This design was run with modified .lib files in place of the original ASAP7 PDK's. Gate delays, capacitances and power were changed (see the excerpt below), so these are not the results of the original ASAP7. The PDK's .lef, .gds and wire RC files are unchanged.

<file path="src/rtl/traffic_pkg.sv">
// Shared lamp encodings, fault codes and the light type used by the
// traffic-light controller and its independent safety monitor.
package traffic_pkg;

  typedef logic [2:0] light_t;

  // Bit 2 = red, bit 1 = yellow, bit 0 = green.
  localparam light_t LT_RED = 3'b100;
  localparam light_t LT_YEL = 3'b010;
  localparam light_t LT_GRN = 3'b001;

  // A lower value has higher priority when several faults fire together.
  typedef enum logic [2:0] {
    FLT_NONE      = 3'd0,
    FLT_ENCODING  = 3'd1,
    FLT_CONFLICT  = 3'd2,
    FLT_SEQUENCE  = 3'd3,
    FLT_SHORT_YEL = 3'd4,
    FLT_STARVE    = 3'd5
  } fault_code_t;

  function automatic logic light_is_onehot(input light_t l);
    return (l == LT_RED) || (l == LT_YEL) || (l == LT_GRN);
  endfunction

endpackage

</file>
<file path="src/rtl/light_seq_checker.sv">
// Per-direction phase tracker: remembers the last legal lamp and the yellow
// run length, and flags encoding, sequence and short-yellow violations.
module light_seq_checker
  import traffic_pkg::*;
#(
  parameter int YELLOW_MIN = 3
) (
  input  logic   clk,
  input  logic   rst_n,
  input  light_t light_i,
  output logic   enc_err_o,
  output logic   seq_err_o,
  output logic   short_yel_o,
  output logic   is_red_o,
  output logic   is_grn_o
);

  // YELLOW_MIN must be at least 1 so the dwell counter has a width.
  localparam int DW = $clog2(YELLOW_MIN + 1);
  localparam logic [DW-1:0] YMIN = DW'(YELLOW_MIN);

  light_t          prev_q, prev_d;
  logic [DW-1:0]   ydwell_q, ydwell_d;
  logic            enc_err;
  logic            seq_err;
  logic            short_yel;

  always_comb begin
    enc_err   = !light_is_onehot(light_i);
    seq_err   = 1'b0;
    short_yel = 1'b0;
    if (!enc_err) begin
      case (prev_q)
        LT_RED: seq_err = (light_i == LT_YEL);
        LT_GRN: seq_err = (light_i == LT_RED);
        LT_YEL: begin
          seq_err   = (light_i == LT_GRN);
          short_yel = (light_i == LT_RED) && (ydwell_q < YMIN);
        end
        default: seq_err = 1'b0;
      endcase
    end

    // A malformed sample resynchronises the tracker to red so that the
    // following samples are judged against a known phase.
    prev_d   = enc_err ? LT_RED : light_i;
    ydwell_d = '0;
    if (!enc_err && (light_i == LT_YEL)) begin
      ydwell_d = (ydwell_q == YMIN) ? ydwell_q : ydwell_q + 1'b1;
    end
  end

  always_ff @(posedge clk or negedge rst_n) begin
    if (!rst_n) begin
      prev_q   <= LT_RED;
      ydwell_q <= '0;
    end else begin
      prev_q   <= prev_d;
      ydwell_q <= ydwell_d;
    end
  end

  assign enc_err_o   = enc_err;
  assign seq_err_o   = seq_err;
  assign short_yel_o = short_yel;
  assign is_red_o    = (light_i == LT_RED);
  assign is_grn_o    = (light_i == LT_GRN);

endmodule

</file>
<file path="src/rtl/traffic_light_monitor.sv">
// Safety monitor for the traffic-light controller outputs: checks lamp rules
// each cycle, latches the first fault code and counts violating cycles.
module traffic_light_monitor
  import traffic_pkg::*;
#(
  parameter int YELLOW_MIN = 3,
  parameter int MAX_WAIT   = 32,
  parameter int CNT_W      = 8
) (
  input  logic             clk,
  input  logic             rst_n,
  input  logic             c,
  input  logic [2:0]       light_farm,
  input  logic [2:0]       light_highway,
  input  logic             clr,
  output logic             fault,
  output logic [2:0]       fault_code,
  output logic [CNT_W-1:0] fault_count
);

  localparam int WW = $clog2(MAX_WAIT + 1);
  localparam logic [WW-1:0] WMAX = WW'(MAX_WAIT);

  logic farm_enc, farm_seq, farm_short, farm_red, farm_grn;
  logic hwy_enc, hwy_seq, hwy_short, hwy_red;

  light_seq_checker #(.YELLOW_MIN(YELLOW_MIN)) u_farm_chk (
    .clk         (clk),
    .rst_n       (rst_n),
    .light_i     (light_farm),
    .enc_err_o   (farm_enc),
    .seq_err_o   (farm_seq),
    .short_yel_o (farm_short),
    .is_red_o    (farm_red),
    .is_grn_o    (farm_grn)
  );

  light_seq_checker #(.YELLOW_MIN(YELLOW_MIN)) u_hwy_chk (
    .clk         (clk),
    .rst_n       (rst_n),
    .light_i     (light_highway),
    .enc_err_o   (hwy_enc),
    .seq_err_o   (hwy_seq),
    .short_yel_o (hwy_short),
    .is_red_o    (hwy_red),
    .is_grn_o    ()
  );

  logic [WW-1:0]    wait_q, wait_d;
  logic             starve;
  logic             conflict;
  fault_code_t      code_now;
  logic             viol;

  logic             fault_q, fault_d;
  fault_code_t      code_q, code_d;
  logic [CNT_W-1:0] count_q, count_d;

  always_comb begin
    wait_d = '0;
    if (c && !farm_grn) begin
      wait_d = (wait_q == WMAX) ? wait_q : wait_q + 1'b1;
    end
    // Flags on the cycle the wait reaches the limit and every cycle it stays there.
    starve   = (wait_d == WMAX);
    conflict = !farm_red && !hwy_red;

    if (farm_enc || hwy_enc)             code_now = FLT_ENCODING;
    else if (conflict)                   code_now = FLT_CONFLICT;
    else if (farm_seq || hwy_seq)        code_now = FLT_SEQUENCE;
    else if (farm_short || hwy_short)    code_now = FLT_SHORT_YEL;
    else if (starve)                     code_now = FLT_STARVE;
    else                                 code_now = FLT_NONE;
    viol = (code_now != FLT_NONE);
  end

  always_comb begin
    fault_d = fault_q;
    code_d  = code_q;
    count_d = count_q;
    if (clr) begin
      // A violation in the clearing cycle is recorded as a fresh first fault.
      fault_d = viol;
      code_d  = code_now;
      count_d = viol ? CNT_W'(1) : '0;
    end else if (viol) begin
      if (!fault_q) begin
        fault_d = 1'b1;
        code_d  = code_now;
      end
      count_d = (count_q == '1) ? count_q : count_q + 1'b1;
    end
  end

  always_ff @(posedge clk or negedge rst_n) begin
    if (!rst_n) begin
      wait_q  <= '0;
      fault_q <= 1'b0;
      code_q  <= FLT_NONE;
      count_q <= '0;
    end else begin
      wait_q  <= wait_d;
      fault_q <= fault_d;
      code_q  <= code_d;
      count_q <= count_d;
    end
  end

  assign fault       = fault_q;
  assign fault_code  = code_q;
  assign fault_count = count_q;

endmodule

</file>
<file path="config.mk">
export PLATFORM = asap7
export DESIGN_NAME = traffic_light_monitor
export DESIGN_NICKNAME = d
export VERILOG_FILES = /design/src/rtl/traffic_pkg.sv /design/src/rtl/light_seq_checker.sv /design/src/rtl/traffic_light_monitor.sv
export SDC_FILE = /design/constraint.sdc
export NUM_CORES = 1
export LEC_CHECK = 0
export ABC_CLOCK_PERIOD_IN_PS = 720
export BC_NLDM_LIB_FILES = /design/modified/asap7sc7p5t_AO_RVT_FF_nldm_211120.lib /design/modified/asap7sc7p5t_INVBUF_RVT_FF_nldm_220122.lib /design/modified/asap7sc7p5t_OA_RVT_FF_nldm_211120.lib /design/modified/asap7sc7p5t_SIMPLE_RVT_FF_nldm_211120.lib /design/modified/asap7sc7p5t_SEQ_RVT_FF_nldm_220123.lib
export BUFFER_PORTS_ARGS = -buffer_cell BUFx4_ASAP7_75t_R
export CORE_MARGIN = 1
export CORE_UTILIZATION = 62
export CORNER = BC
export CTS_BUF_LIST = BUFx16f_ASAP7_75t_R
export DETAILED_ROUTE_END_ITERATION = 7
export GPL_ROUTABILITY_DRIVEN = 0
export PLACE_DENSITY_LB_ADDON = 0.3
export SLEW_MARGIN = 10
export SYNTH_ARGS = -nofsm -noshare
export SYNTH_HDL_FRONTEND = slang
export SYNTH_SLANG_ARGS = --single-unit
export TNS_END_PERCENT = 100
</file>
<file path="constraint.sdc">
# times in ps, capacitances in fF
create_clock -name clk -period 720 [get_ports clk]
set_input_delay 72 -clock clk [delete_from_list [all_inputs] [get_ports clk]]
set_output_delay 72 -clock clk [all_outputs]
set_load 1 [all_outputs]
</file>
<file path="asap7_excerpts/config.mk">
# Some lines of asap7/config.mk
# A value set with ?= is a default, which the design's own settings replace.
export DONT_USE_CELLS          = *x1p*_ASAP7* *xp*_ASAP7*
export DONT_USE_CELLS          += SDF* ICG*
export MIN_ROUTING_LAYER       ?= M2
export MIN_CLK_ROUTING_LAYER   ?= M4
export MAX_ROUTING_LAYER       ?= M7
</file>
<file path="asap7_excerpts/tech.lef">
# Some lines of asap7/lef/asap7_tech_1x_201209.lef
LAYER M2
  TYPE ROUTING ;
  DIRECTION HORIZONTAL ;
  WIDTH 0.018 ;
  PITCH 0.045 0.036 ;
END M2
LAYER M3
  TYPE ROUTING ;
  DIRECTION VERTICAL ;
  PITCH 0.036 ;
  WIDTH 0.018 ;
END M3
LAYER M4
  TYPE ROUTING ;
  DIRECTION HORIZONTAL ;
  PITCH 0.048 ;
  WIDTH 0.024 ;
END M4
LAYER M5
  TYPE ROUTING ;
  DIRECTION VERTICAL ;
  PITCH 0.048 ;
  WIDTH 0.024 ;
END M5
LAYER M6
  TYPE ROUTING ;
  DIRECTION HORIZONTAL ;
  PITCH 0.064 ;
  WIDTH 0.032 ;
END M6
LAYER M7
  TYPE ROUTING ;
  DIRECTION VERTICAL ;
  PITCH 0.064 ;
  WIDTH 0.032 ;
  TYPE ROUTING ;
  DIRECTION VERTICAL ;
END M7
# Some lines of asap7/lef/asap7sc7p5t_28_R_1x_220121a.lef
SITE asap7sc7p5t
  CLASS CORE ;
  SIZE 0.054 BY 0.270 ;
END asap7sc7p5t
</file>
<file path="asap7_excerpts/setRC.tcl">
# Some lines of asap7/setRC.tcl
# kohm/um and fF/um, for estimates until the routed wires are extracted.
set_layer_rc -layer M2 -resistance 4.62311E-02 -capacitance 1.84542E-01
set_layer_rc -layer M3 -resistance 3.63251E-02 -capacitance 1.53955E-01
set_layer_rc -layer M4 -resistance 2.03083E-02 -capacitance 1.89434E-01
set_layer_rc -layer M5 -resistance 1.93005E-02 -capacitance 1.71593E-01
set_layer_rc -layer M6 -resistance 1.18619E-02 -capacitance 1.76146E-01
set_layer_rc -layer M7 -resistance 1.25311E-02 -capacitance 1.47030E-01
set_wire_rc -signal -resistance 3.23151E-02 -capacitance 1.73323E-01
set_wire_rc -clock -resistance 5.13971E-02 -capacitance 1.44549E-01
</file>
<file path="asap7_excerpts/modified/cells.lib">
/* Modified .lib (not the original ASAP7 values) */
/* Excerpt of the modified library that the flow read. It holds, for a selection of cell families,
   the type with the most total area after synthesis (run 1). It also covers part of the worst setup
   path after synthesis (run 1). Some of that path's arcs have their delay table, with only the
   index points near the path's slews and loads. Where several tables fit an arc's edges, the
   slowest sets its delay; tables that set no delay on this path are left out. Further tables are
   examples, with their first few index points only. Units and nominal conditions, the same in each
   file, are given once. Everything else is left out. */
/* /design/modified/asap7sc7p5t_AO_RVT_FF_nldm_211120.lib (modified) */
library (asap7sc7p5t_AO_RVT_FF_nldm_211120) {
  delay_model : table_lookup;
  capacitive_load_unit (1,ff);
  leakage_power_unit : "1pW";
  time_unit : "1ps";
  voltage_unit : "1V";
  nom_voltage : 0.77;
  lu_table_template (delay_template_7x7_x1) {
    variable_1 : input_net_transition;
    variable_2 : total_output_net_capacitance;
  }
  cell (AO21x1_ASAP7_75t_R) {
    area : 0.08748;
    leakage_power () {
      value : 107.44;
    }
    pin (Y) {
      direction : output;
      function : "(A1 * A2) + (B)";
      max_capacitance : 46.08;
      timing () {
        related_pin : "A2";
        timing_sense : positive_unate;
        timing_type : combinational;
        cell_rise (delay_template_7x7_x1) {
          index_1 ("40, 80");
          index_2 ("0.72, 1.44, 2.88");
          values ( \
            "35.0483, 39.3901, 47.2124", \
            "41.9086, 46.3307, 54.0884" \
          );
        }
      }
    }
    pin (A1) {
      direction : input;
      capacitance : 0.75641;
    }
    pin (A2) {
      direction : input;
      capacitance : 0.773691;
    }
    pin (B) {
      direction : input;
      capacitance : 0.774045;
    }
  }
}
/* /design/modified/asap7sc7p5t_INVBUF_RVT_FF_nldm_220122.lib (modified) */
library (asap7sc7p5t_INVBUF_RVT_FF_nldm_211120) {
  lu_table_template (delay_template_7x7_x1) {
    variable_1 : input_net_transition;
    variable_2 : total_output_net_capacitance;
  }
  power_lut_template (power_template_7x7_x1) {
    variable_1 : input_transition_time;
    variable_2 : total_output_net_capacitance;
  }
  cell (BUFx6f_ASAP7_75t_R) {
    area : 0.1458;
    leakage_power () {
      value : 268.758;
    }
    pin (Y) {
      direction : output;
      function : "A";
      max_capacitance : 184.32;
      timing () {
        related_pin : "A";
        timing_sense : positive_unate;
        timing_type : combinational;
        cell_fall (delay_template_7x7_x1) {
          index_1 ("10, 20");
          index_2 ("2.88, 5.76, 11.52");
          values ( \
            "24.4581, 27.4209, 32.4734", \
            "30.0863, 33.095, 38.0549" \
          );
        }
      }
    }
    pin (A) {
      direction : input;
      capacitance : 1.25317;
    }
  }
  cell (INVx1_ASAP7_75t_R) {
    area : 0.04374;
    leakage_power () {
      value : 45.0104;
    }
    pin (Y) {
      direction : output;
      function : "!A";
      max_capacitance : 46.08;
      timing () {
        related_pin : "A";
        timing_sense : negative_unate;
        timing_type : combinational;
        cell_rise (delay_template_7x7_x1) {
          index_1 ("5, 10, 20");
          index_2 ("0.72, 1.44, 2.88");
          values ( \
            "8.54578, 11.7952, 18.1581", \
            "10.9777, 14.5622, 20.8964", \
            "14.4193, 19.1806, 26.6833" \
          );
        }
      }
      internal_power () {
        related_pin : "A";
        rise_power (power_template_7x7_x1) {
          index_1 ("5, 10");
          index_2 ("0.72, 1.44");
          values ( \
            "0.187337, 0.19294", \
            "0.180373, 0.183745" \
          );
        }
      }
    }
    pin (A) {
      direction : input;
      capacitance : 0.923017;
    }
  }
}
/* /design/modified/asap7sc7p5t_OA_RVT_FF_nldm_211120.lib (modified) */
library (asap7sc7p5t_OA_RVT_FF_nldm_211120) {
  lu_table_template (delay_template_7x7_x1) {
    variable_1 : input_net_transition;
    variable_2 : total_output_net_capacitance;
  }
  cell (OA21x2_ASAP7_75t_R) {
    area : 0.10206;
    leakage_power () {
      value : 95.8983;
    }
    pin (Y) {
      direction : output;
      function : "(A1 * B) + (A2 * B)";
      max_capacitance : 92.16;
    }
    pin (A1) {
      direction : input;
      capacitance : 0.816231;
    }
    pin (A2) {
      direction : input;
      capacitance : 0.856007;
    }
    pin (B) {
      direction : input;
      capacitance : 0.839944;
    }
  }
  cell (OAI21x1_ASAP7_75t_R) {
    area : 0.11664;
    pin (Y) {
      direction : output;
      function : "(!A1 * !A2) + (!B)";
      max_capacitance : 46.08;
      timing () {
        related_pin : "A1";
        timing_sense : negative_unate;
        timing_type : combinational;
        cell_rise (delay_template_7x7_x1) {
          index_1 ("20, 40, 80");
          index_2 ("2.88, 5.76, 11.52");
          values ( \
            "28.3728, 40.0276, 63.017", \
            "36.663, 50.293, 73.3844", \
            "48.2004, 65.709, 93.181" \
          );
        }
      }
    }
    pin (A1) {
      direction : input;
      capacitance : 1.63576;
    }
    pin (A2) {
      direction : input;
      capacitance : 1.42417;
    }
    pin (B) {
      direction : input;
      capacitance : 1.82013;
    }
  }
}
/* /design/modified/asap7sc7p5t_SIMPLE_RVT_FF_nldm_211120.lib (modified) */
library (asap7sc7p5t_SIMPLE_RVT_FF_nldm_250407) {
  lu_table_template (delay_template_7x7) {
    variable_1 : input_net_transition;
    variable_2 : total_output_net_capacitance;
  }
  power_lut_template (power_template_7x7) {
    variable_1 : input_transition_time;
    variable_2 : total_output_net_capacitance;
  }
  cell (AND3x2_ASAP7_75t_R) {
    area : 0.10206;
    pin (Y) {
      direction : output;
      function : "(A * B * C)";
      max_capacitance : 92.16;
      timing () {
        related_pin : "C";
        timing_sense : positive_unate;
        timing_type : combinational;
        cell_rise (delay_template_7x7) {
          index_1 ("10, 20");
          index_2 ("1.44, 2.88, 5.76");
          values ( \
            "34.0593, 38.6846, 46.366", \
            "36.0779, 40.7055, 48.3739" \
          );
        }
      }
    }
    pin (A) {
      direction : input;
      capacitance : 0.686832;
    }
    pin (B) {
      direction : input;
      capacitance : 0.642952;
    }
    pin (C) {
      direction : input;
      capacitance : 0.677794;
    }
  }
  cell (AND4x1_ASAP7_75t_R) {
    area : 0.10206;
    cell_leakage_power : 91.882;
    leakage_power () {
      value : 91.882;
    }
    pin (Y) {
      direction : output;
      function : "(A * B * C * D)";
      max_capacitance : 46.08;
    }
    pin (A) {
      direction : input;
      capacitance : 0.69047;
    }
    pin (B) {
      direction : input;
      capacitance : 0.644552;
    }
    pin (C) {
      direction : input;
      capacitance : 0.642717;
    }
    pin (D) {
      direction : input;
      capacitance : 0.661559;
    }
  }
  cell (NAND2x1_ASAP7_75t_R) {
    area : 0.08748;
    cell_leakage_power : 126.329;
    leakage_power () {
      value : 126.329;
    }
    pin (Y) {
      direction : output;
      function : "(!A) + (!B)";
      max_capacitance : 46.08;
      timing () {
        related_pin : "A";
        timing_sense : negative_unate;
        timing_type : combinational;
        cell_rise (delay_template_7x7) {
          index_1 ("5, 10");
          index_2 ("0.72, 1.44");
          values ( \
            "7.67739, 9.65963", \
            "9.30004, 11.2941" \
          );
        }
      }
    }
    pin (A) {
      direction : input;
      capacitance : 1.11135;
    }
    pin (B) {
      direction : input;
      capacitance : 1.11297;
    }
  }
  cell (NOR2x1_ASAP7_75t_R) {
    area : 0.08748;
    cell_leakage_power : 64.6808;
    leakage_power () {
      value : 64.6808;
    }
    pin (Y) {
      direction : output;
      function : "(!A * !B)";
      max_capacitance : 46.08;
      timing () {
        related_pin : "A";
        timing_sense : negative_unate;
        timing_type : combinational;
        cell_rise (delay_template_7x7) {
          index_1 ("5, 10");
          index_2 ("0.72, 1.44");
          values ( \
            "11.189, 14.3042", \
            "13.1988, 16.4134" \
          );
        }
      }
      internal_power () {
        related_pin : "B";
        rise_power (power_template_7x7) {
          index_1 ("5, 10");
          index_2 ("0.72, 1.44");
          values ( \
            "0.617744, 0.63202", \
            "0.601871, 0.61371" \
          );
        }
      }
    }
    pin (A) {
      direction : input;
      capacitance : 1.06765;
    }
    pin (B) {
      direction : input;
      capacitance : 1.08211;
    }
  }
  cell (OR3x2_ASAP7_75t_R) {
    area : 0.10206;
    pin (Y) {
      direction : output;
      function : "(A) + (B) + (C)";
      max_capacitance : 92.16;
      timing () {
        related_pin : "C";
        timing_sense : positive_unate;
        timing_type : combinational;
        cell_fall (delay_template_7x7) {
          index_1 ("10, 20, 40");
          index_2 ("1.44, 2.88, 5.76");
          values ( \
            "46.5956, 51.9656, 60.6403", \
            "49.7223, 55.0852, 63.7727", \
            "55.1597, 60.6365, 69.4477" \
          );
        }
      }
    }
    pin (A) {
      direction : input;
      capacitance : 0.746211;
    }
    pin (B) {
      direction : input;
      capacitance : 0.698973;
    }
    pin (C) {
      direction : input;
      capacitance : 0.733485;
    }
  }
  cell (OR3x4_ASAP7_75t_R) {
    area : 0.13122;
    cell_leakage_power : 212.169;
    leakage_power () {
      value : 212.169;
    }
    pin (Y) {
      direction : output;
      function : "(A) + (B) + (C)";
      max_capacitance : 184.32;
    }
    pin (A) {
      direction : input;
      capacitance : 0.74607;
    }
    pin (B) {
      direction : input;
      capacitance : 0.699173;
    }
    pin (C) {
      direction : input;
      capacitance : 0.732192;
    }
  }
  cell (TIEHIx1_ASAP7_75t_R) {
    area : 0.04374;
    cell_leakage_power : 0.89944;
    leakage_power () {
      value : 0.89944;
    }
    pin (H) {
      direction : output;
      function : "1";
    }
  }
  cell (XNOR2x2_ASAP7_75t_R) {
    area : 0.16038;
    cell_leakage_power : 234.635;
    leakage_power () {
      value : 234.635;
    }
    pin (Y) {
      direction : output;
      function : "(A * B) + (!A * !B)";
      max_capacitance : 92.16;
    }
    pin (A) {
      direction : input;
      capacitance : 1.2554;
    }
    pin (B) {
      direction : input;
      capacitance : 1.17663;
    }
  }
  cell (XOR2x2_ASAP7_75t_R) {
    area : 0.16038;
    pin (Y) {
      direction : output;
      function : "(A * !B) + (!A * B)";
      max_capacitance : 92.16;
      timing () {
        related_pin : "B";
        timing_sense : positive_unate;
        timing_type : combinational;
        when : "!A";
        cell_fall (delay_template_7x7) {
          index_1 ("10, 20, 40, 80");
          index_2 ("1.44, 2.88");
          values ( \
            "31.3432, 35.3869", \
            "35, 39.0404", \
            "41.1576, 45.2893", \
            "50.3691, 54.7104" \
          );
        }
      }
    }
    pin (A) {
      direction : input;
      capacitance : 1.15516;
    }
    pin (B) {
      direction : input;
      capacitance : 1.25482;
    }
  }
}
/* /design/modified/asap7sc7p5t_SEQ_RVT_FF_nldm_220123.lib (modified) */
library (asap7sc7p5t_SEQ_RVT_FF_nldm_220123) {
  lu_table_template (delay_template_7x7) {
    variable_1 : input_net_transition;
    variable_2 : total_output_net_capacitance;
  }
  power_lut_template (passive_power_template_7x1) {
    variable_1 : input_transition_time;
  }
  cell (DFFASRHQNx1_ASAP7_75t_R) {
    area : 0.37908;
    leakage_power () {
      value : 333.674;
    }
    pin (QN) {
      direction : output;
      function : "IQN";
      max_capacitance : 46.08;
      timing () {
        related_pin : "CLK";
        timing_sense : non_unate;
        timing_type : rising_edge;
        cell_fall (delay_template_7x7) {
          index_1 ("5, 10");
          index_2 ("0.72, 1.44");
          values ( \
            "39.4442, 43.676", \
            "41.099, 45.3361" \
          );
        }
      }
    }
    pin (CLK) {
      direction : input;
      capacitance : 0.669192;
      internal_power () {
        when : "(!D * !RESETN * !SETN * !QN)";
        rise_power (passive_power_template_7x1) {
          index_1 ("5, 10");
          values ( \
            "0.471645, 0.464821" \
          );
        }
      }
    }
    pin (D) {
      direction : input;
      capacitance : 0.829161;
    }
    pin (RESETN) {
      direction : input;
      capacitance : 1.06787;
    }
    pin (SETN) {
      direction : input;
      capacitance : 1.54873;
    }
    ff (IQN,IQNN) {
      clear : "!SETN";
      clocked_on : "CLK";
      next_state : "!D";
      preset : "!RESETN";
    }
  }
}
</file>
# results with the modified .lib
== Word-level counts from Yosys, hierarchy flattened ==
Cells that the tools add are included.
Widths: inputs -> output; s select.

* Register bits: 28
* Input port bits: 10
* Logic and storage cells: 87

* $add $sub $neg: 4
* $lt $le $gt $ge: 2
* Eq/ne operators: 21
* Multiplexer cells: 30
* Reductions and logical operators: 22

{| class="wikitable"
|+ Operator list
! kind !! count
|-
| $mux 3 || 10
|-
| $mux 8 || 3
|-
| $eq 3x1->1 const B || 4
|-
| $eq 3x2->1 const B || 4
|-
| $eq 3x3->1 const B || 4
|-
| $eq 6x6->1 const B || 2
|-
| $mux 6 || 2
|-
| $mux 1 || 9
|-
| $add 8x1->8 const B || 1
|-
| $eq 8x8->1 const B || 1
|-
| $mux 2 || 4
|-
| $ne 2x2->1 const B || 4
|-
| $logic_or 1x1->1 || 7
|-
| $add 6x1->6 const B || 1
|-
| $logic_and 1x1->1 || 6
|-
| $pmux 1 s3 || 2
|-
| $logic_not 1->1 || 5
|-
| $add 2x1->2 const B || 2
|-
| $eq 2x2->1 const B || 2
|-
| $lt 2x2->1 const B || 2
|-
| $reduce_and 2->1 || 2
|-
| $reduce_bool 3->1 || 1
|-
| $reduce_bool 2->1 || 1
|}

== Depth between registers and ports, before layout ==
Gate-level depths: netlist (run 1).

* Word-level depth: 13
* Gate-level depth with buffers: 8
* Gate-level depth less buffers: 7

== Modules after synthesis ==
Synthesis (run 1) repeated with hierarchy kept, for this count alone.

* Cell total of the unflattened synthesis: 173
* Area, all modules: 23.678 µm²

{| class="wikitable"
|+ By module, submodules not included
! module !! instances !! cells an instance !! area an instance (µm²)
|-
| traffic_light_monitor || 1 || 113 || 15.630
|-
| light_seq_checker at u_hwy_chk || 1 || 31 || 4.126
|-
| light_seq_checker at u_farm_chk || 1 || 29 || 3.922
|}

== Least setup slack after synthesis (run 1) ==
OpenSTA, ideal clock, no wires.

* Path type: reg2reg
* Start point: register wait_q[1]
* End point: register count_q[2] (netlist: fault_count[2])
* Setup time: 16.6 ps
* Arrival time: 406.5 ps
* Data required time: 703.4 ps
* Slack: 296.9 ps
* Cell stages (with the launch flop): 9
* Path buffers: 1
* Period minus slack after synthesis: 423.1 ps
* Path through: DFFASRHQNx1 BUFx6f OR4x2 XOR2x2 OR3x2 OAI21x1 OA31x2 AO21x1 AND3x2

* Cells in the longest elaborated chain, start to end: 12

{| class="wikitable"
|+ Ends and longest elaborated chain
! what !! line !! RTL
|-
| start, declared || traffic_light_monitor.sv:49 || <nowiki>logic [WW-1:0] wait_q, wait_d;</nowiki>
|-
| start signal, assigned || traffic_light_monitor.sv:102 || <nowiki>wait_q <= wait_d;</nowiki>
|-
| $add 6x1->6 / $eq 6x6->1 (equally long branches) || traffic_light_monitor.sv:62 || <nowiki>wait_d = (wait_q == WMAX) ? wait_q : wait_q + 1'b1;</nowiki>
|-
| $mux 6 * || traffic_light_monitor.sv:62 ||
|-
| $mux 6 * || traffic_light_monitor.sv:61 || <nowiki>if (c && !farm_grn) begin</nowiki>
|-
| $eq 6x6->1 * || traffic_light_monitor.sv:65 || <nowiki>starve = (wait_d == WMAX);</nowiki>
|-
| $mux 3 * || traffic_light_monitor.sv:72 || <nowiki>else if (starve) code_now = FLT_STARVE;</nowiki>
|-
| $mux 3 * || traffic_light_monitor.sv:71 || <nowiki>else if (farm_short || hwy_short) code_now = FLT_SHORT_YEL;</nowiki>
|-
| $mux 3 * || traffic_light_monitor.sv:70 || <nowiki>else if (farm_seq || hwy_seq) code_now = FLT_SEQUENCE;</nowiki>
|-
| $mux 3 * || traffic_light_monitor.sv:69 || <nowiki>else if (conflict) code_now = FLT_CONFLICT;</nowiki>
|-
| $mux 3 * || traffic_light_monitor.sv:68 || <nowiki>if (farm_enc || hwy_enc) code_now = FLT_ENCODING;</nowiki>
|-
| $reduce_bool 3->1 * || traffic_light_monitor.sv:74 || <nowiki>viol = (code_now != FLT_NONE);</nowiki>
|-
| $reduce_bool 2->1 (no source line) * || -- ||
|-
| $reduce_and 2->1 (no source line) * || -- ||
|-
| end signal, assigned || traffic_light_monitor.sv:105 || <nowiki>count_q <= count_d;</nowiki>
|-
| end, declared || traffic_light_monitor.sv:57 || <nowiki>logic [CNT_W-1:0] count_q, count_d;</nowiki>
|}

Every way passes the cells marked *; elsewhere a longest branch is shown, timed or not.
A chain may end at the register's enable or synchronous reset.

== Worst setup path in the final report (run 1) ==
* Start point: register wait_q[0]
* End point: register count_q[3] (netlist: fault_count[3])

Same word-level chain as after synthesis.

== Cells and area after synthesis (run 1), for the excerpt's cell types ==
{| class="wikitable"
|+ Instances and area
! library cell !! count !! area (µm²)
|-
| DFFASRHQNx1 || 28 || 10.614
|-
| INVx1 || 35 || 1.531
|-
| NOR2x1 || 13 || 1.137
|-
| AO21x1 || 11 || 0.962
|-
| AND4x1 || 7 || 0.714
|-
| OA21x2 || 7 || 0.714
|-
| NAND2x1 || 6 || 0.525
|-
| OR3x4 || 4 || 0.525
|-
| XNOR2x2 || 3 || 0.481
|-
| BUFx6f || 3 || 0.437
|-
| OR3x2 || 4 || 0.408
|-
| OAI21x1 || 3 || 0.350
|-
| AND3x2 || 3 || 0.306
|-
| XOR2x2 || 1 || 0.160
|-
| TIEHIx1 || 1 || 0.044
|-
| other types (21) || 40 || 4.768
|-
| all cells || 169 || 23.678
|}

== Worst setup path after synthesis (run 1), arc by arc ==
OpenSTA, ideal clock, no wires.

* Path type: reg2reg
* Launch clock arrival: 0.0 ps

{| class="wikitable"
|+ Arcs
! library cell !! pins !! edge in and out !! input transition (ps) !! fanout !! load capacitance (fF) !! cell delay (ps) !! arrival at the output (ps)
|-
| DFFASRHQNx1 || CLK->QN || rise->fall || 0.0 || 1 || 1.25 || 40.9 || 40.9
|-
| BUFx6f || A->Y || fall->fall || 19.2 || 6 || 5.15 || 32.0 || 72.9
|-
| OR4x2 || D->Y || fall->fall || 14.9 || 3 || 2.80 || 66.6 || 139.6
|-
| XOR2x2 || B->Y || fall->fall || 29.4 || 2 || 1.34 || 37.6 || 177.2
|-
| OR3x2 || C->Y || fall->fall || 13.5 || 2 || 2.68 || 52.3 || 229.5
|-
| OAI21x1 || A1->Y || fall->rise || 24.8 || 4 || 5.31 || 40.6 || 270.1
|-
| OA31x2 || A3->Y || rise->rise || 62.1 || 9 || 8.90 || 66.5 || 336.6
|-
| AO21x1 || A2->Y || rise->rise || 50.1 || 1 || 0.68 || 36.5 || 373.1
|-
| AND3x2 || C->Y || rise->rise || 16.0 || 1 || 0.83 || 33.3 || 406.5
|}

* Arrival time: 406.5 ps
* Data required time: 703.4 ps
* Slack: 296.9 ps

# results with the modified .lib
==> results of run 1 <==
-- routing by layer --
| layer | up-vias | GRT usage, % |
|---|---|---|
| M5 | 0 | 2.27 |
| M3 | 83 | 17.4 |
| M1 | 623 | - |
| M7 | - | 0 |
| M6 | 0 | 0 |
| M4 | 12 | 1.67 |
| M2 | 892 | 15.5 |
-- layout by cell type (no fill, tap or decap) --
cell and n:
NAND2x1 6, OR5x1 1, AND3x2 3, DFFASRHQNx1 28, XOR2x2 1, AND3x1 7, NOR2x1 13, AOI211x1 1
OR3x2 4, NOR3x1 1, OR4x2 2, TIEHIx1 28, OAI21x1 3, OR3x4 4, AO21x1 11, BUFx4 21
OA22x2 1, AND2x2 5, AO211x2 1, OA221x2 1, AND4x1 7, OA31x2 1, NOR3x2 1, OR3x1 2
AO21x2 1, BUFx16f 3, OR2x4 1, AO22x1 1, OR4x1 3, INVx1 35, AOI21x1 3, OA21x2 7
AND5x1 1, OA211x2 3, XNOR2x2 3, INVx3 1
-- stage by stage --
stage	power (mW)	setup slack, ps	area [um2]
after floorplan	0.0836	297	24.9
after global placement	0.0903	274	27.6
after detailed placement	0.0909	266	27.6
after CTS	0.182	268	28.6
after global routing	0.185	258	28.6
final	0.182	267	28.6
-- layout make-up --
cell class,count,area [um2],share of cell area [%]
Clock buffer,3,0.962,3.36
Clock inverter,1,0.0729,0.255
Inverter,35,1.53,5.35
Multi-Input combinational cell,99,10.8,37.7
Sequential cell,28,10.6,37.1
Tap cell,44,1.28,4.48
Tie cell,28,1.22,4.28
Timing Repair Buffer,21,2.14,7.49
-- cell usage after synthesis, types with 2 or more instances --
cell,number,share of area (%)
OR3x1,2,0.74
OAI21x1,3,1.5
OA21x2,7,3.0
OR4x1,3,1.3
OR4x2,2,0.99
DFFASRHQNx1,28,45
AOI21x1,3,1.5
NOR2x1,13,4.8
XNOR2x2,3,2.0
BUFx6f,3,1.8
AND3x1,7,2.6
AND4x1,7,3.0
BUFx2,2,0.62
AND3x2,3,1.3
OR3x4,4,2.2
AND2x2,5,1.8
OA211x2,3,1.5
INVx1,35,6.5
NAND2x1,6,2.2
OR3x2,4,1.7
AO21x1,11,4.1
-- where the power goes --
group | switching (mW) | internal (mW) | total (mW)
Sequential | 0.00328 | 0.0578 | 0.0611
Clock | 0.0253 | 0.0675 | 0.0928
Combinational | 0.0130 | 0.0151 | 0.0281
-- worst max-delay path by stage --
stage	depth (start not counted)	slack (ps)	end	from
after CTS	7	268	fault_count[2]	wait_q[0]
after global placement	8	274	fault_count[2]	light_farm[1]
after detailed placement	8	266	fault_count[2]	light_farm[1]
after floorplan	8	297	fault_count[2]	wait_q[1]
final	7	267	fault_count[3]	wait_q[0]
after global routing	7	258	fault_count[3]	wait_q[0]
-- worst max-delay path, cell delays in order, from the launching register on --
cell and delay (ps):
DFFASRHQNx1 71, OR4x2 83, XOR2x2 40, OR3x2 54, OAI21x1 44, OA31x2 71, AO21x1 39, AND3x2 34
-- registers in the layout, indices dropped and copies added, names as in the netlist --
name	flops
fault	1
wait_q	6
u_hwy_chk.prev_q	3
u_hwy_chk.ydwell_q	2
u_farm_chk.prev_q	3
fault_code	3
u_farm_chk.ydwell_q	2
fault_count	8
-- kinds of logic (layout without fill, tap and decap cells) --
group	after synthesis	after routing	synth area share, %
AO/OA/AOI/OAI	34	34	16.7
XOR/XNOR	4	4	2.71
buffers and inverters	41	60	9.42
other	1	28	0.185
AND/OR/NAND/NOR	61	61	26.1
flip-flops	28	28	44.8
==> flow_summary.toml, run 1 <==
[timing]
finalHoldViolations = 0
period_needed_ps = 453
tightest_slew_ps = 115
rsz0062_at_grt = "false"
fmax_ghz = 2.21
final.setup.tns_ps = 0
relSlewSlack_pct = 64.1
finalClockSkew_ps = 3.33
slew_viol_final = 0
holdWs_ps = 48.1
setup_viol_count_final = 0
fin_crit_sh_pct = 62.9

[drt]
ant_nets = 0
drtIter0Drc = 30
viasPerCell = 6.22
wl_per_cell_um = 1.50
highest_layer = "M5"
dr.pass1.iters = 2
routed-via-count = 1610
routed_wl_um = 388
drt-m2-wl_um = 141
drc = 0
m4_wirelength_um = 28
m3WireLength_um = 208

[cells_and_area]
area_growth_pct = 20.9
instances_no_fill = 259
nets = 226
diodes = 0
fillers = 180
drive_above_1_share_pct = 29.8
fin_util_pct = 79.0

[yosys]
async_flop_share_pct = 100
yosys_warnings = 1
synth_ff_type = "DFFASRHQNx1"
synth-seq-area-share_pct = 44.8
synth_cell_types = 36
ys_seq_elements = 28
synth_area_per_cell_um2 = 0.140
syn_inst = 169
syn_area_um2 = 23.7

[global_route]
track_usage_pct = 7.60
grt_pass1_vias = 1553
grt_pass1_wl_um = 657
grt_max_degree = 29
grt_overflow = 0

[clock_tree]
ctsResizeCount = 0
post-cts-setup-buffers = 0
cts_buffer_depth = 2
clk_latency_ps = 57
htree_levels = 1
cts_inserted_buffers = 3
root_buffer = "BUFx16f"
tritoncts = "built"
path_clk_slew_ps = 20
clkSinkCount = 28
holdBufCountCts = 0

[critical_path]
critical_path_arrival_ps = 495
r2r_start = "wait_q[0]"
cp-end-kind = "flip-flop"
r2r_cells = 7
crit_path_max_fanout = 9
start_kind = "flip-flop"
cp.required_ps = 762
reg2reg_slack_ps = 267
critPathKind = "flip-flop to flip-flop"
regToRegEndpoint = "fault_count[3]"

[floorplan]
design.die.area_um2 = 66.9
fp-row-count = 22
ios = 22
start_util_pct = 65.3
die_w_um = 8.18
core_um2 = 36.2
die_h_um = 8.18

[hold_path]
hold_class = "input port to async pin"

[power_and_ir_drop]
p_leak_nw = 19.5
peakVddDrop_mv = 2.82
p_per_area_nw_per_um2 = 6360

[place]
io_buffers = 21
dp.cells = 255
detailed_place_hpwl_um = 306

[flow_run]
maxCapViolations = 0

[status]
status = "finished, final reports clean"
No activity file was read; power rests on OpenSTA's default activity.
==> inputs of run 2 (changes only) <==
- ABC_CLOCK_PERIOD_IN_PS: 720 -> 450
- CORE_UTILIZATION: 62 -> 58
- clock period: 720 -> 450 ps (I/O delays scaled with it)
# results with the modified .lib
==> run 2 against run 1 <==
Net effect:
- utilization fell by 5.6 points
- register-to-register slack got worse by 250 ps
- largest power group unchanged
- sequential power up 59%
- clock skew down 0.55 ps
- die area rose by 5.2%
==> flow_summary.toml, run 2 (synthesis gave the netlist of run 1 again) <==
[power_and_ir_drop]
p_seq_share_pct = 33.7
combPwrFrac_pct = 16.3
clockPowerShare_pct = 50.0
p_int_mw = 0.224
p_leak_nw = 19.6
switching_power_mw = 0.0641
p_sw_share_pct = 22.2
p_per_area_nw_per_um2 = 10000
peakVddDrop_mv = 5.15

[timing]
period_needed_ps = 438
fmax_ghz = 2.29
tightest_slew_ps = 113
relSlewSlack_pct = 64.6
finalHoldViolations = 0
slew_viol_final = 0
final.setup.tns_ps = 0
setup_viol_count_final = 0
rsz0062_at_grt = "false"
finalClockSkew_ps = 2.78
fin_crit_sh_pct = 97.2

[floorplan]
start_util_pct = 60.3
die_h_um = 8.39
fp-row-count = 23
ios = 22
core_um2 = 39.2
design.die.area_um2 = 70.4
die_w_um = 8.39

[critical_path]
crit_path_cell_trace = "OR4x2, XOR2x2, OR3x2, OAI21x1, OA31x2, AO21x1, AND3x2"
slowest_delay_ps = 75
critical_path_arrival_ps = 479
slowest_stage = "OR4x2"
critPathKind = "flip-flop to flip-flop"
cp.required_ps = 492
start_kind = "flip-flop"
crit_path_max_fanout = 9
cp-end-kind = "flip-flop"

[global_route]
grt_max_degree = 29
grt_pass1_vias = 1576
grt_overflow = 0
grt_pass1_wl_um = 706
track_usage_pct = 7.94

[clock_tree]
htree_levels = 1
cts_inserted_buffers = 3
post-cts-setup-buffers = 0
ctsResizeCount = 0
clkSinkCount = 28
root_buffer = "BUFx16f"
clk_latency_ps = 56
tritoncts = "built"
path_clk_slew_ps = 19
cts_buffer_depth = 2
holdBufCountCts = 0

[cells_and_area]
largest_reg_flops = 8
drive_above_1_share_pct = 30.1
final_cell_mix = "INVx1 (35), DFFASRHQNx1 (28), TIEHIx1 (28)"
diodes = 0
layout_commonest_cell = "INVx1"
nets = 228
final_area_um2 = 28.8
fin_util_pct = 73.4
fillers = 192
area_growth_pct = 21.6

[place]
io_buffers = 21
place_area_um2 = 27.8
detailed_place_hpwl_um = 318

[drt]
drtIter0Drc = 39
ant_nets = 0
viasPerCell = 6.31
routed-via-count = 1653
routed_wl_um = 420
drc = 0
wl_per_cell_um = 1.60
dr.pass1.iters = 2

[status]
status = "finished, final reports clean"

[flow_run]
maxCapViolations = 0

[hold_path]
hold_class = "input port to async pin"
==> run 2: area by class of cell <==
class	instances	area, um2	share of cell area (%)
repair buffers	23	2.32	8.05
well taps	46	1.34	4.66
clock buffers	3	0.962	3.34
tie cells	28	1.22	4.26
multi-input cells	99	10.8	37.5
inverters	35	1.53	5.32
flip-flops and latches	28	10.6	36.9
==> run 2: routing by layer <==
| layer | routed length [um] | global-route usage (%) | vias to the layer above |
|---|---|---|---|
| M3 | 226 | 17.5 | 77 |
| M5 | 13 | 2.14 | 0 |
| M7 | 0 | 0 | - |
| M2 | 150 | 17.1 | 934 |
| M4 | 30 | 1.92 | 16 |
| M1 | - | - | 626 |
| M6 | 0 | 0 | 0 |
==> run 2: stage by stage <==
step                worst slack (ps)  power (mW)  hold WS [ps]  cells
floorplan                       26.9       0.134          17.1    196
global placement                29.2       0.146          57.5    259
detailed placement              19.9       0.147          58.6    259
CTS                             16.0       0.289          23.0    262
global route                    3.94       0.293          23.6    262
finish                          12.4       0.289          22.2    262
==> run 2: critical path, delay by kind of cell (launching register included) <==
family / cells / cell delay (ps)
simple gates: 3 / 163
compound gates: 3 / 152
flops: 1 / 65
xor+xnor: 1 / 38
==> run 2: final timing paths <==
kind,start,end,slack [ps],depth (start not counted)
worst max-delay path,wait_q[1],fault_count[4],12,7
min in group clk,clr,fault_count[7],29,2
worst min-delay path,rst_n,wait_q[3],22,1
max in group asynchronous,rst_n,u_hwy_chk.prev_q[2],374,1
worst max register to register,wait_q[1],fault_count[4],12,7
worst min register to register,fault_count[7],fault_count[7],58,1
==> run 2: power groups by stage <==
stage	Clock (mW)	Sequential, mW	Combinational, mW
finish	0.144	0.0973	0.0471
CTS	0.145	0.0974	0.0470
global route	0.147	0.0975	0.0487
detailed placement	0	0.100	0.0468
global placement	0	0.0997	0.0460
floorplan	0	0.0988	0.0350
==> inputs of run 3 (changes only) <==
- CORE_UTILIZATION: 58 -> 41
- SYNTH_HIERARCHICAL: default -> 1
- SYNTH_MINIMUM_KEEP_SIZE: default -> 0
# results with the modified .lib
==> run 3 against run 2 <==
Net effect:
- non-clock buffer count rose by 17
- sequential share of layout area fell by 2.3 points
- first-iteration DRC count fell by 13%
- worst setup slack improved by 1.3 ps
- critical path depth rose by 2
- worst hold slack improved by 1.6 ps
- clock skew fell by 0.54 ps
- highest routed layer unchanged
- clock-buffer cell count did not move
- critical endpoint is now fault_code[0]
==> flow_summary.toml, run 3 <==
[flow_run]
maxCapViolations = 0

[global_route]
grt_pass1_vias = 1581
grt_overflow = 0
grt_max_degree = 29
track_usage_pct = 5.52
grt_pass1_wl_um = 658

[power_and_ir_drop]
peakVddDrop_mv = 3.61
switching_power_mw = 0.0657
clockPowerShare_pct = 47.5
p_leak_nw = 21.9
p_sw_share_pct = 21.7
combPwrFrac_pct = 19.6
power_mw = 0.303
p_per_area_nw_per_um2 = 9900
p_int_mw = 0.238
p_seq_share_pct = 32.9

[clock_tree]
holdBufCountCts = 0
cts_buffer_depth = 2
clkSinkCount = 28
root_buffer = "BUFx16f"
htree_levels = 1
clk_latency_ps = 55
post-cts-setup-buffers = 0
path_clk_slew_ps = 19
tritoncts = "built"
cts_inserted_buffers = 3

[status]
status = "finished, final reports clean"

[timing]
period_needed_ps = 436
tightest_slew_ps = 119
rsz0062_at_grt = "false"
fmax_ghz = 2.29
slew_viol_final = 0
setup_viol_count_final = 0
relSlewSlack_pct = 62.9
finalHoldViolations = 0
fin_crit_sh_pct = 97.0
finalClockSkew_ps = 2.24

[yosys]
synth_area_per_cell_um2 = 0.137
synth_compound_area_share_pct = 16.0
synth_xor_xnor_area_share_pct = 5.42
synth_cell_types = 29
synth_ff_type = "DFFASRHQNx1"
synth_commonest_cells = "INVx1 (31), DFFASRHQNx1 (28), OA211x2 (14)"
ys_seq_elements = 28
synth_adder_area_share_pct = 0
yosysMostFrequentCell = "INVx1"
synth_comb_area_leader = "simple AND/OR/NAND/NOR gates"
syn_inst = 173
yosys_warnings = 34
synth.top_cells.by_area = "DFFASRHQNx1 (45%), OA211x2 (6.9%), INVx1 (5.7%), AND3x1 (4.8%), XNOR2x2 (4.7%)"
yosysTopAreaCell = "DFFASRHQNx1"
async_flop_share_pct = 100
yosysTopAreaCellShare_pct = 44.8
synth-seq-area-share_pct = 44.8
synth-simple-area-share_pct = 24.0
syn_area_um2 = 23.7

[drt]
drtIter0Drc = 34
viasPerCell = 5.72
routed-via-count = 1665
routed_wl_um = 379
ant_nets = 0
dr.pass1.iters = 2
m3WireLength_um = 188
drc = 0
drt-m2-wl_um = 144
wl_per_cell_um = 1.30
m4_wirelength_um = 30
highest_layer = "M5"

[critical_path]
r2r_cells = 9
critical_path_arrival_ps = 478
r2r_start = "u_hwy_chk/prev_q[1]"
crit_path_cell_trace = "INVx1, AND4x1, OA211x2, AO21x2, OR3x1, OR5x2, OR2x2, AO21x1, AOI21x1"
cp_top_family = "simple AND/OR/NAND/NOR gates"
cp-end-kind = "flip-flop"
crit_path_max_fanout = 7
reg2reg_slack_ps = 14
regToRegEndpoint = "fault_code[0]"
start_kind = "flip-flop"
critPathBufInv = 1
slowest_stage = "OR5x2"
cp.required_ps = 492
critPathKind = "flip-flop to flip-flop"
slowest_delay_ps = 88

[floorplan]
die_w_um = 9.60
core_um2 = 55.1
die_h_um = 9.60
design.die.area_um2 = 92.1
start_util_pct = 43.0
fp-row-count = 27
ios = 22

[cells_and_area]
multi_input_area_um2 = 10.8
register_area_um2 = 10.6
fin_util_pct = 55.6
diodes = 0
largest_reg_flops = 8
nets = 249
fillers = 299
layout_commonest_cell = "INVx1"
final_area_um2 = 30.7
area_growth_pct = 29.5
final_cell_mix = "INVx1 (31), DFFASRHQNx1 (28), TIEHIx1 (28)"
drive_above_1_share_pct = 39.2

[place]
detailed_place_hpwl_um = 295
place_area_um2 = 29.7
io_buffers = 21

[hold_path]
hold_class = "input port to async pin"
==> run 3: cell count changes after synthesis, moves of 5 or more <==
cell / previous run / this run
OA211x2: 3 / 14
AND3x1: 7 / 13
AO21x1: 11 / 5
OR3x1: 2 / 7
==> run 3: repair_timing <==
action | CTS | global route
cloned | 0 | 0
pin swaps | 0 | 1
endpoints found under the setup margin | 1 | 5
resized for setup | 1 | 0
==> run 3: area by class of cell <==
| class | instances | area share (%) |
|---|---|---|
| Multi-Input combinational cell | 103 | 35.1 |
| Tie cell | 28 | 3.99 |
| Sequential cell | 28 | 34.6 |
| Clock buffer | 3 | 3.14 |
| Timing Repair Buffer | 40 | 12.6 |
| Tap cell | 54 | 5.14 |
| Inverter | 35 | 5.42 |
==> run 3: routing by layer <==
| layer | vias to the layer above | GRT usage (%) |
|---|---|---|
| M6 | 0 | 0 |
| M5 | 0 | 2.29 |
| M7 | - | 0 |
| M3 | 71 | 11.2 |
| M2 | 908 | 12.2 |
| M4 | 15 | 1.37 |
| M1 | 671 | - |
==> run 3: metrics by stage <==
stage / instances / setup TNS (ps) / worst slack (ps) / hold slack, ps
4_1_cts: 291 / 0 / 5.46 / 24.0
2_1_floorplan: 198 / 0 / 12.3 / 17.1
3_3_place_gp: 288 / -136 / -23.3 / 55.4
5_1_grt: 291 / 0 / 2.05 / 24.8
3_5_place_dp: 288 / -169 / -26.8 / 56.7
6_report: 291 / 0 / 13.7 / 23.8
==> run 3: cells by family after synthesis <==
family	count (synthesis)
AND/OR/NAND/NOR	60
buffers and inverters	39
other	3
AO/OA/AOI/OAI	35
XOR/XNOR	8
flip-flops	28
==> run 3: worst max-delay path by stage <==
| stage | from | to | depth (start not counted) |
|---|---|---|---|
| 2_1_floorplan | u_farm_chk/prev_q[1] | fault_code[0] | 9 |
| 3_3_place_gp | light_farm[2] | fault_code[0] | 10 |
| 3_5_place_dp | light_farm[2] | fault_code[0] | 10 |
| 4_1_cts | u_hwy_chk/prev_q[1] | fault_code[0] | 9 |
| 5_1_grt | u_hwy_chk/prev_q[1] | fault_code[0] | 9 |
| 6_report | u_hwy_chk/prev_q[1] | fault_code[0] | 9 |
==> run 3: worst register-to-register path: cells and delay by family, from the launching register on <==
kind,cells,stage delay [ps]
flops,1,53
buf+inv,1,18
simple gates,4,214
compound gates,4,138
==> run 3: power groups by stage <==
| stage | Sequential, mW | Combinational (mW) | Clock, mW |
|---|---|---|---|
| floorplan | 0.101 | 0.0386 | 0 |
| global placement | 0.102 | 0.0592 | 0 |
| detailed placement | 0.103 | 0.0594 | 0 |
| CTS | 0.0999 | 0.0595 | 0.145 |
| global route | 0.100 | 0.0615 | 0.148 |
| finish | 0.0999 | 0.0593 | 0.144 |
